[config.mk]
export PLATFORM = asap7
export DESIGN_NAME = imem_port_ctrl
export DESIGN_NICKNAME = d
export VERILOG_FILES = /design/src/rtl/imem_pkg.sv /design/src/rtl/imem_byte_shifter.sv /design/src/rtl/imem_port_ctrl.sv
export SDC_FILE = /design/constraint.sdc
export NUM_CORES = 1
export LEC_CHECK = 0
export BUFFER_PORTS_ARGS = -buffer_cell BUFx2_ASAP7_75t_R
export CORE_AREA = 1.5 1.5 14.9 15.1
export CORNER = TC
export CTS_CLUSTER_DIAMETER = 40
export DETAILED_ROUTE_END_ITERATION = 10
export DIE_AREA = 0 0 16.4 16.6
export HOLD_SLACK_MARGIN = 2.0
export PLACE_DENSITY = 0.7
export RECOVER_POWER = 100
export SKIP_CTS_REPAIR_TIMING = 1
export SLEW_MARGIN = 25
export SYNTH_ARGS = -nofsm -noshare
export SYNTH_HDL_FRONTEND = slang
export SYNTH_HIERARCHICAL = 1
export SYNTH_MINIMUM_KEEP_SIZE = 0
export SYNTH_SLANG_ARGS = --single-unit
export TNS_END_PERCENT = 1
[constraint.sdc]
# times in ps, capacitances in fF
create_clock -name clk -period 395 [get_ports clk]
set_clock_uncertainty 10 [all_clocks]
set_input_delay 118.5 -clock clk [delete_from_list [all_inputs] [get_ports clk]]
set_output_delay 118.5 -clock clk [all_outputs]
set_load 1 [all_outputs]
[src/rtl/imem_pkg.sv]
// Shared types and constants for the byte-wide instruction memory port.
// Words are big-endian: byte 0 (lowest address) is bits [31:24].
package imem_pkg;

    localparam int DEF_ADDR_W     = 10;
    localparam int BYTES_PER_WORD = 4;
    localparam int BYTE_W         = 8;
    localparam int LANE_TOP       = 31;
    localparam logic [1:0] LAST_BYTE = 2'(BYTES_PER_WORD - 1);

    typedef enum logic [1:0] {IDLE, READ, DRAIN, WRITE} state_t;

    // Byte k of a word in big-endian order.
    function automatic logic [7:0] be_lane(input logic [31:0] w, input logic [1:0] k);
        return w[LANE_TOP - BYTE_W * int'(k) -: BYTE_W];
    endfunction

endpackage

[src/rtl/imem_byte_shifter.sv]
// Left-shifting word assembler: each enable pushes one byte into the low lane,
// so four enables leave the first byte in the MSB.
module imem_byte_shifter (
    input  logic        clk,
    input  logic        rst,
    input  logic        en,
    input  logic [7:0]  din,
    output logic [31:0] word
);

    always_ff @(posedge clk) begin
        if (rst)
            word <= '0;
        else if (en)
            word <= {word[23:0], din};
    end

endmodule

[src/rtl/imem_port_ctrl.sv]
// Arbitrates one byte-wide synchronous RAM between 32-bit fetch reads and
// 32-bit loader writes, sequencing each word as four big-endian byte accesses.
module imem_port_ctrl
    import imem_pkg::*;
#(
    parameter int ADDR_W     = DEF_ADDR_W,
    parameter bit LOAD_FIRST = 1'b1
) (
    input  logic              clk,
    input  logic              rst,
    input  logic              fetch_req,
    input  logic [31:0]       fetch_addr,
    output logic              fetch_valid,
    output logic [31:0]       fetch_inst,
    input  logic              load_valid,
    input  logic [31:0]       load_addr,
    input  logic [31:0]       load_data,
    output logic              load_ready,
    output logic              busy,
    output logic [ADDR_W-1:0] mem_addr,
    output logic              mem_we,
    output logic [7:0]        mem_wdata,
    input  logic [7:0]        mem_rdata
);

    state_t      state;
    logic [1:0]  k;
    logic        last_grant;   // 1 = loader was granted last
    logic [31:0] data_q;
    logic [31:0] shift_word;
    logic        shift_en;
    logic        unused;

    assign unused = ^{fetch_addr[31:ADDR_W], load_addr[31:ADDR_W], shift_word[31:24]};

    // RAM data lags the address by one cycle, so the first READ cycle has nothing to take.
    assign shift_en = (state == READ && k != 2'd0) || state == DRAIN;

    imem_byte_shifter u_shift (
        .clk  (clk),
        .rst  (rst),
        .en   (shift_en),
        .din  (mem_rdata),
        .word (shift_word)
    );

    always_ff @(posedge clk) begin
        if (rst) begin
            state       <= IDLE;
            k           <= '0;
            last_grant  <= ~LOAD_FIRST;
            data_q      <= '0;
            fetch_valid <= 1'b0;
            fetch_inst  <= '0;
            load_ready  <= 1'b0;
            busy        <= 1'b0;
            mem_addr    <= '0;
            mem_we      <= 1'b0;
            mem_wdata   <= '0;
        end else begin
            fetch_valid <= 1'b0;
            load_ready  <= 1'b0;
            unique case (state)
                IDLE: begin
                    if (load_valid && !(fetch_req && last_grant)) begin
                        state      <= WRITE;
                        k          <= '0;
                        last_grant <= 1'b1;
                        data_q     <= load_data;
                        load_ready <= 1'b1;
                        busy       <= 1'b1;
                        mem_addr   <= load_addr[ADDR_W-1:0];
                        mem_we     <= 1'b1;
                        mem_wdata  <= be_lane(load_data, 2'd0);
                    end else if (fetch_req) begin
                        state      <= READ;
                        k          <= '0;
                        last_grant <= 1'b0;
                        busy       <= 1'b1;
                        mem_addr   <= fetch_addr[ADDR_W-1:0];
                    end
                end
                READ: begin
                    if (k == LAST_BYTE) begin
                        state <= DRAIN;
                    end else begin
                        k        <= k + 2'd1;
                        mem_addr <= mem_addr + ADDR_W'(1);
                    end
                end
                DRAIN: begin
                    state       <= IDLE;
                    busy        <= 1'b0;
                    fetch_valid <= 1'b1;
                    fetch_inst  <= {shift_word[23:0], mem_rdata};
                end
                WRITE: begin
                    if (k == LAST_BYTE) begin
                        state  <= IDLE;
                        busy   <= 1'b0;
                        mem_we <= 1'b0;
                    end else begin
                        k         <= k + 2'd1;
                        mem_addr  <= mem_addr + ADDR_W'(1);
                        mem_wdata <= be_lane(data_q, k + 2'd1);
                    end
                end
                default: state <= IDLE;
            endcase
        end
    end

endmodule
==> results.toml, run 1 <==
[power_and_ir_drop]
ir_drop_uv = 2970
powerDensity_nw_per_um2 = 11700
power_mw = 1.03
power.leakage_nw = 79.6

[die]
core_um2 = 176
die_h_um = 16.6
num_io_pins = 162
start_util_pct = 42.1
dieArea_um2 = 272
row_count = 49
die_w_um = 16.4

[placement]
place_inst = 754
io_buffers = 117
hpwl_um = 1170
place_congestion = 0.584
dp_slack_ps = 43.1

[final_layout]
syn_to_final_growth_pct = 18.3
fin_nets = 783
drive_gt1_share_pct = 44.2
instances_no_fill = 784
diodes = 0

[cts]
cts_buffer_depth = 2
clock_sinks = 113
cts_tree = "done"
numCtsBuffers = 17
clkLatencyLatePin_ps = 84
cts-root-buf = "BUFx4"
clk_pin_slew_ps = 13
h-tree-depth = 4

[setup_path]
worstPathArrival_ps = 408
critical-path-slowest-cell = "BUFx2"
end_kind = "flop"
path_class = "reg2reg"
critPathMaxStageDelay_ps = 72
cp_max_fo = 48
required_ps = 454
cp_cell_sequence = "BUFx2, AO21x2, BUFx3, NAND2x1, OA211x2"
cp-start-kind = "flop"

[timing]
hold_violations = 0
relSlewSlack_pct = 55.1
tightestPinTransition_ps = 144
whs_ps = 54.2
fmax_ghz = 2.86
rsz0062_at_grt = "no"
period_share_pct = 88.4
finalSetupViolCount = 0
fin_ws_ps = 45.8
period_needed_ps = 349
tns_ps = 0
finalMaxSlewViolations = 0

[worst_hold_path]
hold_path.class = "reg2reg"

[route]
wl_m2_um = 643
avgRoutedWirePerCell_um = 2.06
wirelength_um = 1610
wl_m3_um = 733
wl_m4_um = 168
avgViaCountPerCell = 6.91
drc_errors = 0
via_count = 5418
drtIter0Drc = 115
detail-route-antenna-nets = 0
firstDrtPassIters = 3

[global_route]
grt_pass1_wl_um = 2540
grt-ovfl-total = 0
grt_max_degree = 67
grt_pass1_vias = 5070
grt_usage_pct = 7.20

[synth]
postSynthAreaPerCell_um2 = 0.130
syn-num-nets = 682
ys_warn_count = 33
mappedNetlistArea_um2 = 74.4
syn_inst = 574

[status]
status = "completed"

[job]
cap_viol_max_count = 0
==> final cells by class <==
cell class	count	area, um2
Clock buffer	24	4.96
Clock inverter	6	0.467
Fill cell	916	88.4
Inverter	89	3.91
Multi-Input combinational cell	325	33.3
Sequential cell	113	33.0
Tap cell	98	2.86
Timing Repair Buffer	129	9.61
==> worst max-delay path, delay by kind of cell, from the launching register on <==
kind	cells	cell delay [ps]
buf+inv	2	126
compound gates	2	78
flops	1	70
simple gates	1	34
==> through the flow <==
stage                     utilization (%)  instance area (um2)
after floorplan                         -                 74.4
after global placement               46.9                 82.7
after detailed placement             46.9                 82.7
after CTS                            50.0                 88.2
after global routing                 49.9                 88.0
final                                49.9                 88.0
==> where the power goes <==
group	internal [mW]	leakage [nW]	switching (mW)
clock	0.266	7.93	0.144
combinational	0.101	46.4	0.0948
sequential	0.397	25.3	0.0257
==> placed cells by master (no fill, tap or decap), types with 2 or more instances in the layout <==
master,instances
AND2x2,19
AND3x1,7
AO21x1,46
AO32x1,9
AOI21x1,5
BUFx10,18
BUFx2,120
BUFx24,2
BUFx3,9
BUFx4f,2
DFFHQNx1,113
INVx1,88
INVx3,5
NAND2x1,57
NOR2x1,17
OA211x2,90
OA21x2,20
OAI21x1,3
OAI22x1,14
OR2x2,8
OR3x1,20
OR4x1,2
==> final timing paths <==
path                            depth (start not counted)    startpoint  slack [ps]          endpoint
worst max register to register                          5      state[0]          46  u_shift/word[22]
worst min-delay path                                    2  mem_wdata[1]          54      mem_wdata[1]
worst min register to register                          2  mem_wdata[1]          54      mem_wdata[1]
worst max-delay path                                    5      state[0]          46  u_shift/word[22]
==> flip-flops by register name, summed over array words and instances (netlist names) <==
register / cells
mem_we: 1
u_shift/word: 24
busy: 1
load_ready: 1
data_q: 30
mem_wdata: 8
mem_addr: 10
fetch_valid: 1
last_grant: 1
k: 2
state: 2
fetch_inst: 32
==> routing by layer <==
metal	share of wire, %	global-route usage [%]	vias up
M1	-	-	2153
M5	4.3	2.80	0
M2	40	16.0	2904
M6	0	0	0
M7	0	0	-
M4	10	3.63	76
M3	45	13.0	285
Note: power is estimated with default switching activity, not from simulation.
==> inputs of run 2 (changes only) <==
--- a/config.mk
+++ b/config.mk
@@ -5,14 +5,14 @@
 export SDC_FILE = /design/constraint.sdc
 export NUM_CORES = 1
 export LEC_CHECK = 0
-export BUFFER_PORTS_ARGS = -buffer_cell BUFx2_ASAP7_75t_R
 export CORE_AREA = 1.5 1.5 14.9 15.1
 export CORNER = TC
 export CTS_CLUSTER_DIAMETER = 40
 export DETAILED_ROUTE_END_ITERATION = 10
 export DIE_AREA = 0 0 16.4 16.6
+export DONT_BUFFER_PORTS = 1
+export GPL_ROUTABILITY_DRIVEN = 0
 export HOLD_SLACK_MARGIN = 2.0
-export PLACE_DENSITY = 0.7
 export RECOVER_POWER = 100
 export SKIP_CTS_REPAIR_TIMING = 1
 export SLEW_MARGIN = 25
==> constraint.sdc (replaced) <==
# times in ps, capacitances in fF
create_clock -name clk -period 380 [get_ports clk]
set_clock_uncertainty 10 [all_clocks]
set_input_delay 114 -clock clk [delete_from_list [all_inputs] [get_ports clk]]
set_output_delay 114 -clock clk [all_outputs]
set_load 1 [all_outputs]
==> run 2 against run 1 <==
Compared with the run above: first-iteration DRC count rose by 29%; sequential share of layout area rose by 3.9 points; highest routed layer unchanged; cell count fell by 15%; core utilization fell by 4.8 points; register-to-register slack improved by 6 ps; sequential power rose by 4%; critical path type unchanged; critical endpoint is now u_shift/word[5]; largest cell class unchanged; flip-flop and latch count did not move; largest power group unchanged; fmax rose by 6.4%; non-clock buffer count fell by 115.
==> results.toml, run 2 (synthesis results as in run 1) <==
[job]
cap_viol_max_count = 0

[die]
row_count = 49
dieArea_um2 = 272
num_io_pins = 162
die_h_um = 16.6
core_um2 = 176
die_w_um = 16.4
start_util_pct = 42.1

[global_route]
grt_max_degree = 41
grt_usage_pct = 7.13
grt_pass1_wl_um = 2440
grt-ovfl-total = 0
grt_pass1_vias = 4505

[timing]
period_share_pct = 86.4
fin_ws_ps = 51.9
hold_violations = 0
rsz0062_at_grt = "no"
finalMaxSlewViolations = 0
tightestPinTransition_ps = 162
relSlewSlack_pct = 49.5
period_needed_ps = 328
fmax_ghz = 3.05
whs_ps = 17.4
tns_ps = 0
finalSetupViolCount = 0

[final_layout]
top_regs = "fetch_inst (32), data_q (30), u_shift/word (24)"
design_area_um2 = 79.6
instances_no_fill = 670
drive_gt1_share_pct = 33.0
fillerInstances = 900
final_cell_mix = "113 x DFFHQNx1, 90 x OA211x2, 88 x INVx1"
fin_nets = 668
syn_to_final_growth_pct = 7.06
largest_reg_flops = 32
largest_register = "fetch_inst"
final_core_util_pct = 45.1
diodes = 0
final_common_cell = "DFFHQNx1"

[placement]
dp_slack_ps = 58.4
io_buffers = 0
place_inst = 639
place_area_um2 = 74.3
hpwl_um = 1160

[cts]
clk_pin_slew_ps = 14
clkLatencyLatePin_ps = 84
h-tree-depth = 4
clock_sinks = 113
cts_tree = "done"
cts_buffer_depth = 2
numCtsBuffers = 17
cts-root-buf = "BUFx4"

[route]
firstDrtPassIters = 4
wl_m3_um = 696
avgRoutedWirePerCell_um = 2.39
via_count = 4936
detail-route-antenna-nets = 0
avgViaCountPerCell = 7.37
drc_errors = 0
wl_m4_um = 202
drtIter0Drc = 148
wirelength_um = 1600
wl_m2_um = 627

[setup_path]
path_class = "reg2reg"
timing.rr.end = "u_shift/word[5]"
required_ps = 439
critPathMaxStageDelay_ps = 68
crit_buf_inv = 2
cp-start-kind = "flop"
critical-path-slowest-cell = "DFFHQNx1"
worstPathArrival_ps = 387
r2r-start = "state[0]"
crit_family = "buffers and inverters"
cp_max_fo = 40
ff2ff_path_depth = 5
end_kind = "flop"
r2r_setup_slack_ps = 52
cp_cell_sequence = "BUFx3, AO21x2, BUFx2, AND2x2, OA21x2"
worstSetupStartpoint = "state[0]"

[power_and_ir_drop]
ir_drop_uv = 3060
power_mw = 1.04
power.leakage_nw = 69.6
powerDensity_nw_per_um2 = 13100

[worst_hold_path]
hold_path_end = "busy"
hold_path.class = "in2reg"
hold_depth = 1
hold_start = "rst"

[status]
status = "completed"
[run 2: how the worst max path moves through the flow]
stage	slack (ps)	end	cells after the start
detailed placement	58	u_shift/word[5]	5
global route	41	u_shift/word[4]	5
floorplan	87	k[0]	5
finish	52	u_shift/word[5]	5
global placement	61	u_shift/word[5]	5
CTS	60	u_shift/word[5]	5
[run 2: metal layers]
layer	up-vias	share of wire, %	track usage (%)
M2	2640	39	16.0
M5	0	4.5	2.73
M7	-	0	0
M3	286	44	12.1
M1	1924	-	-
M4	86	13	4.52
M6	0	0	0
[run 2: final cells by class]
| class | count | area, um2 | area share (%) |
|---|---|---|---|
| multi-input combinational | 325 | 33.3 | 41.8 |
| sequential | 113 | 33.0 | 41.4 |
| timing repair buffer | 14 | 1.18 | 1.48 |
| clock inverter | 5 | 0.408 | 0.513 |
| tap | 98 | 2.86 | 3.59 |
| inverter | 89 | 3.91 | 4.91 |
| clock buffer | 26 | 5.04 | 6.34 |
[run 2: where the power goes]
group          switching [mW]  total [mW]  internal (mW)
Clock                   0.151       0.427          0.276
Combinational          0.0905       0.175         0.0843
Sequential             0.0268       0.439          0.412
==> inputs of run 3 (changes only) <==
--- a/config.mk
+++ b/config.mk
@@ -5,6 +5,7 @@
 export SDC_FILE = /design/constraint.sdc
 export NUM_CORES = 1
 export LEC_CHECK = 0
+export CAP_MARGIN = 0
 export CORE_AREA = 1.5 1.5 14.9 15.1
 export CORNER = TC
 export CTS_CLUSTER_DIAMETER = 40
==> constraint.sdc (replaced) <==
# times in ps, capacitances in fF
create_clock -name clk -period 306 [get_ports clk]
set_clock_uncertainty 10 [all_clocks]
set_input_delay 91.8 -clock clk [delete_from_list [all_inputs] [get_ports clk]]
set_output_delay 91.8 -clock clk [all_outputs]
set_load 1 [all_outputs]
==> run 3 against run 2 <==
Compared with the run above: critical path depth unchanged; sequential power increased by 24%; register-to-register slack got worse by 34 ps; count of clock-buffer cells in the layout decreased by 1; setup slack got worse by 34 ps; worst hold slack got worse by 11 ps; design area increased by 0.70%; core utilization increased by 0.31 points; critical endpoint is now mem_wdata[2]; largest power group unchanged; highest routed layer unchanged.
==> results.toml, run 3 (synthesis results as in run 1) <==
[status]
status = "completed"

[cts]
numCtsBuffers = 17
h-tree-depth = 4
cts_buffer_depth = 2
clkLatencyLatePin_ps = 84
cts_tree = "done"
clk_pin_slew_ps = 14
cts-root-buf = "BUFx4"
clock_sinks = 113

[route]
wl_m2_um = 638
drc_errors = 0
avgRoutedWirePerCell_um = 2.42
drtIter0Drc = 151
detail-route-antenna-nets = 0
wl_m4_um = 198
wl_m3_um = 702
avgViaCountPerCell = 7.43
firstDrtPassIters = 4
via_count = 5006
wirelength_um = 1630

[final_layout]
instances_no_fill = 674
largest_register = "fetch_inst"
final_common_cell = "DFFHQNx1"
drive_gt1_share_pct = 33.3
fin_nets = 672
top_regs = "fetch_inst (32), data_q (30), u_shift/word (24)"
largest_reg_flops = 32
diodes = 0
syn_to_final_growth_pct = 7.80
final_core_util_pct = 45.4
final_cell_mix = "113 x DFFHQNx1, 90 x OA211x2, 88 x INVx1"
fillerInstances = 928

[setup_path]
required_ps = 364
ff2ff_path_depth = 5
timing.rr.end = "mem_wdata[2]"
r2r_setup_slack_ps = 18
r2r-start = "state[0]"
worstSetupStartpoint = "state[0]"
worstPathArrival_ps = 346
cp_max_fo = 26
cp-start-kind = "flop"
end_kind = "flop"
path_class = "reg2reg"

[die]
start_util_pct = 42.1
die_w_um = 16.4
row_count = 49
num_io_pins = 162
core_um2 = 176
die_h_um = 16.6
dieArea_um2 = 272

[timing]
finalSetupViolCount = 0
fmax_ghz = 3.47
period_needed_ps = 288
tightestPinTransition_ps = 141
rsz0062_at_grt = "no"
relSlewSlack_pct = 55.9
tns_ps = 0
hold_violations = 0
period_share_pct = 94.2
fin_ws_ps = 17.8
finalMaxSlewViolations = 0
whs_ps = 6.58

[power_and_ir_drop]
switchingPower_mw = 0.336
power.leakage_nw = 70.7
p_clk_share_pct = 40.8
ir_drop_uv = 4680
switching_share_pct = 26.0
powerDensity_nw_per_um2 = 16100
p_int_mw = 0.958
p_comb_share_pct = 17.3
pwr-share-seq_pct = 41.9

[placement]
hpwl_um = 1160
dp_slack_ps = 17.3
io_buffers = 0
place_inst = 642

[global_route]
grt-ovfl-total = 0
grt_pass1_wl_um = 2470
grt_usage_pct = 7.14
grt_max_degree = 66
grt_pass1_vias = 4599

[worst_hold_path]
hold_path.class = "in2reg"
hold_depth = 2
hold_path_end = "k[1]"
hold_start = "rst"

[job]
cap_viol_max_count = 0
## run 3: layer usage
metal | GRT usage, % | share of wire, %
M7 | 0 | 0
M2 | 15.8 | 39
M4 | 4.20 | 12
M5 | 3.22 | 5.5
M6 | 0 | 0
M3 | 12.2 | 43
## run 3: area by class of cell
| cell class | instances | area [um2] | share of cell area, % |
|---|---|---|---|
| clock inverter | 6 | 0.467 | 0.582 |
| timing repair buffer | 18 | 1.79 | 2.24 |
| inverter | 89 | 3.91 | 4.87 |
| tap | 98 | 2.86 | 3.56 |
| clock buffer | 25 | 4.94 | 6.16 |
| sequential | 113 | 33.0 | 41.1 |
| multi-input combinational | 325 | 33.3 | 41.5 |
## run 3: worst max-delay path, cell delays in order, from the launching register on
cell,delay [ps]
DFFHQNx1,67
BUFx3,47
OR2x2,47
OA21x2,37
AND2x2,30
AO32x1,28
## run 3: worst max-delay path by stage
| stage | endpoint | slack, ps |
|---|---|---|
| global route | u_shift/word[19] | 9 |
| global placement | mem_wdata[0] | 23 |
| finish | mem_wdata[2] | 18 |
| detailed placement | mem_wdata[2] | 17 |
| floorplan | u_shift/word[10] | 17 |
| CTS | mem_wdata[2] | 18 |
## run 3: power by group through the flow
stage / clock network (mW) / logic [mW] / registers, mW
detailed placement: 0 / 0.224 / 0.556
global route: 0.547 / 0.238 / 0.545
floorplan: 0 / 0.213 / 0.552
CTS: 0.534 / 0.226 / 0.543
finish: 0.528 / 0.224 / 0.543
global placement: 0 / 0.222 / 0.555
## run 3: stage by stage
| step | power (mW) | area, um2 |
|---|---|---|
| after floorplan | 0.765 | 74.4 |
| after global placement | 0.777 | 74.8 |
| after detailed placement | 0.780 | 74.8 |
| after CTS | 1.30 | 80.2 |
| after global routing | 1.33 | 80.2 |
| final | 1.29 | 80.2 |
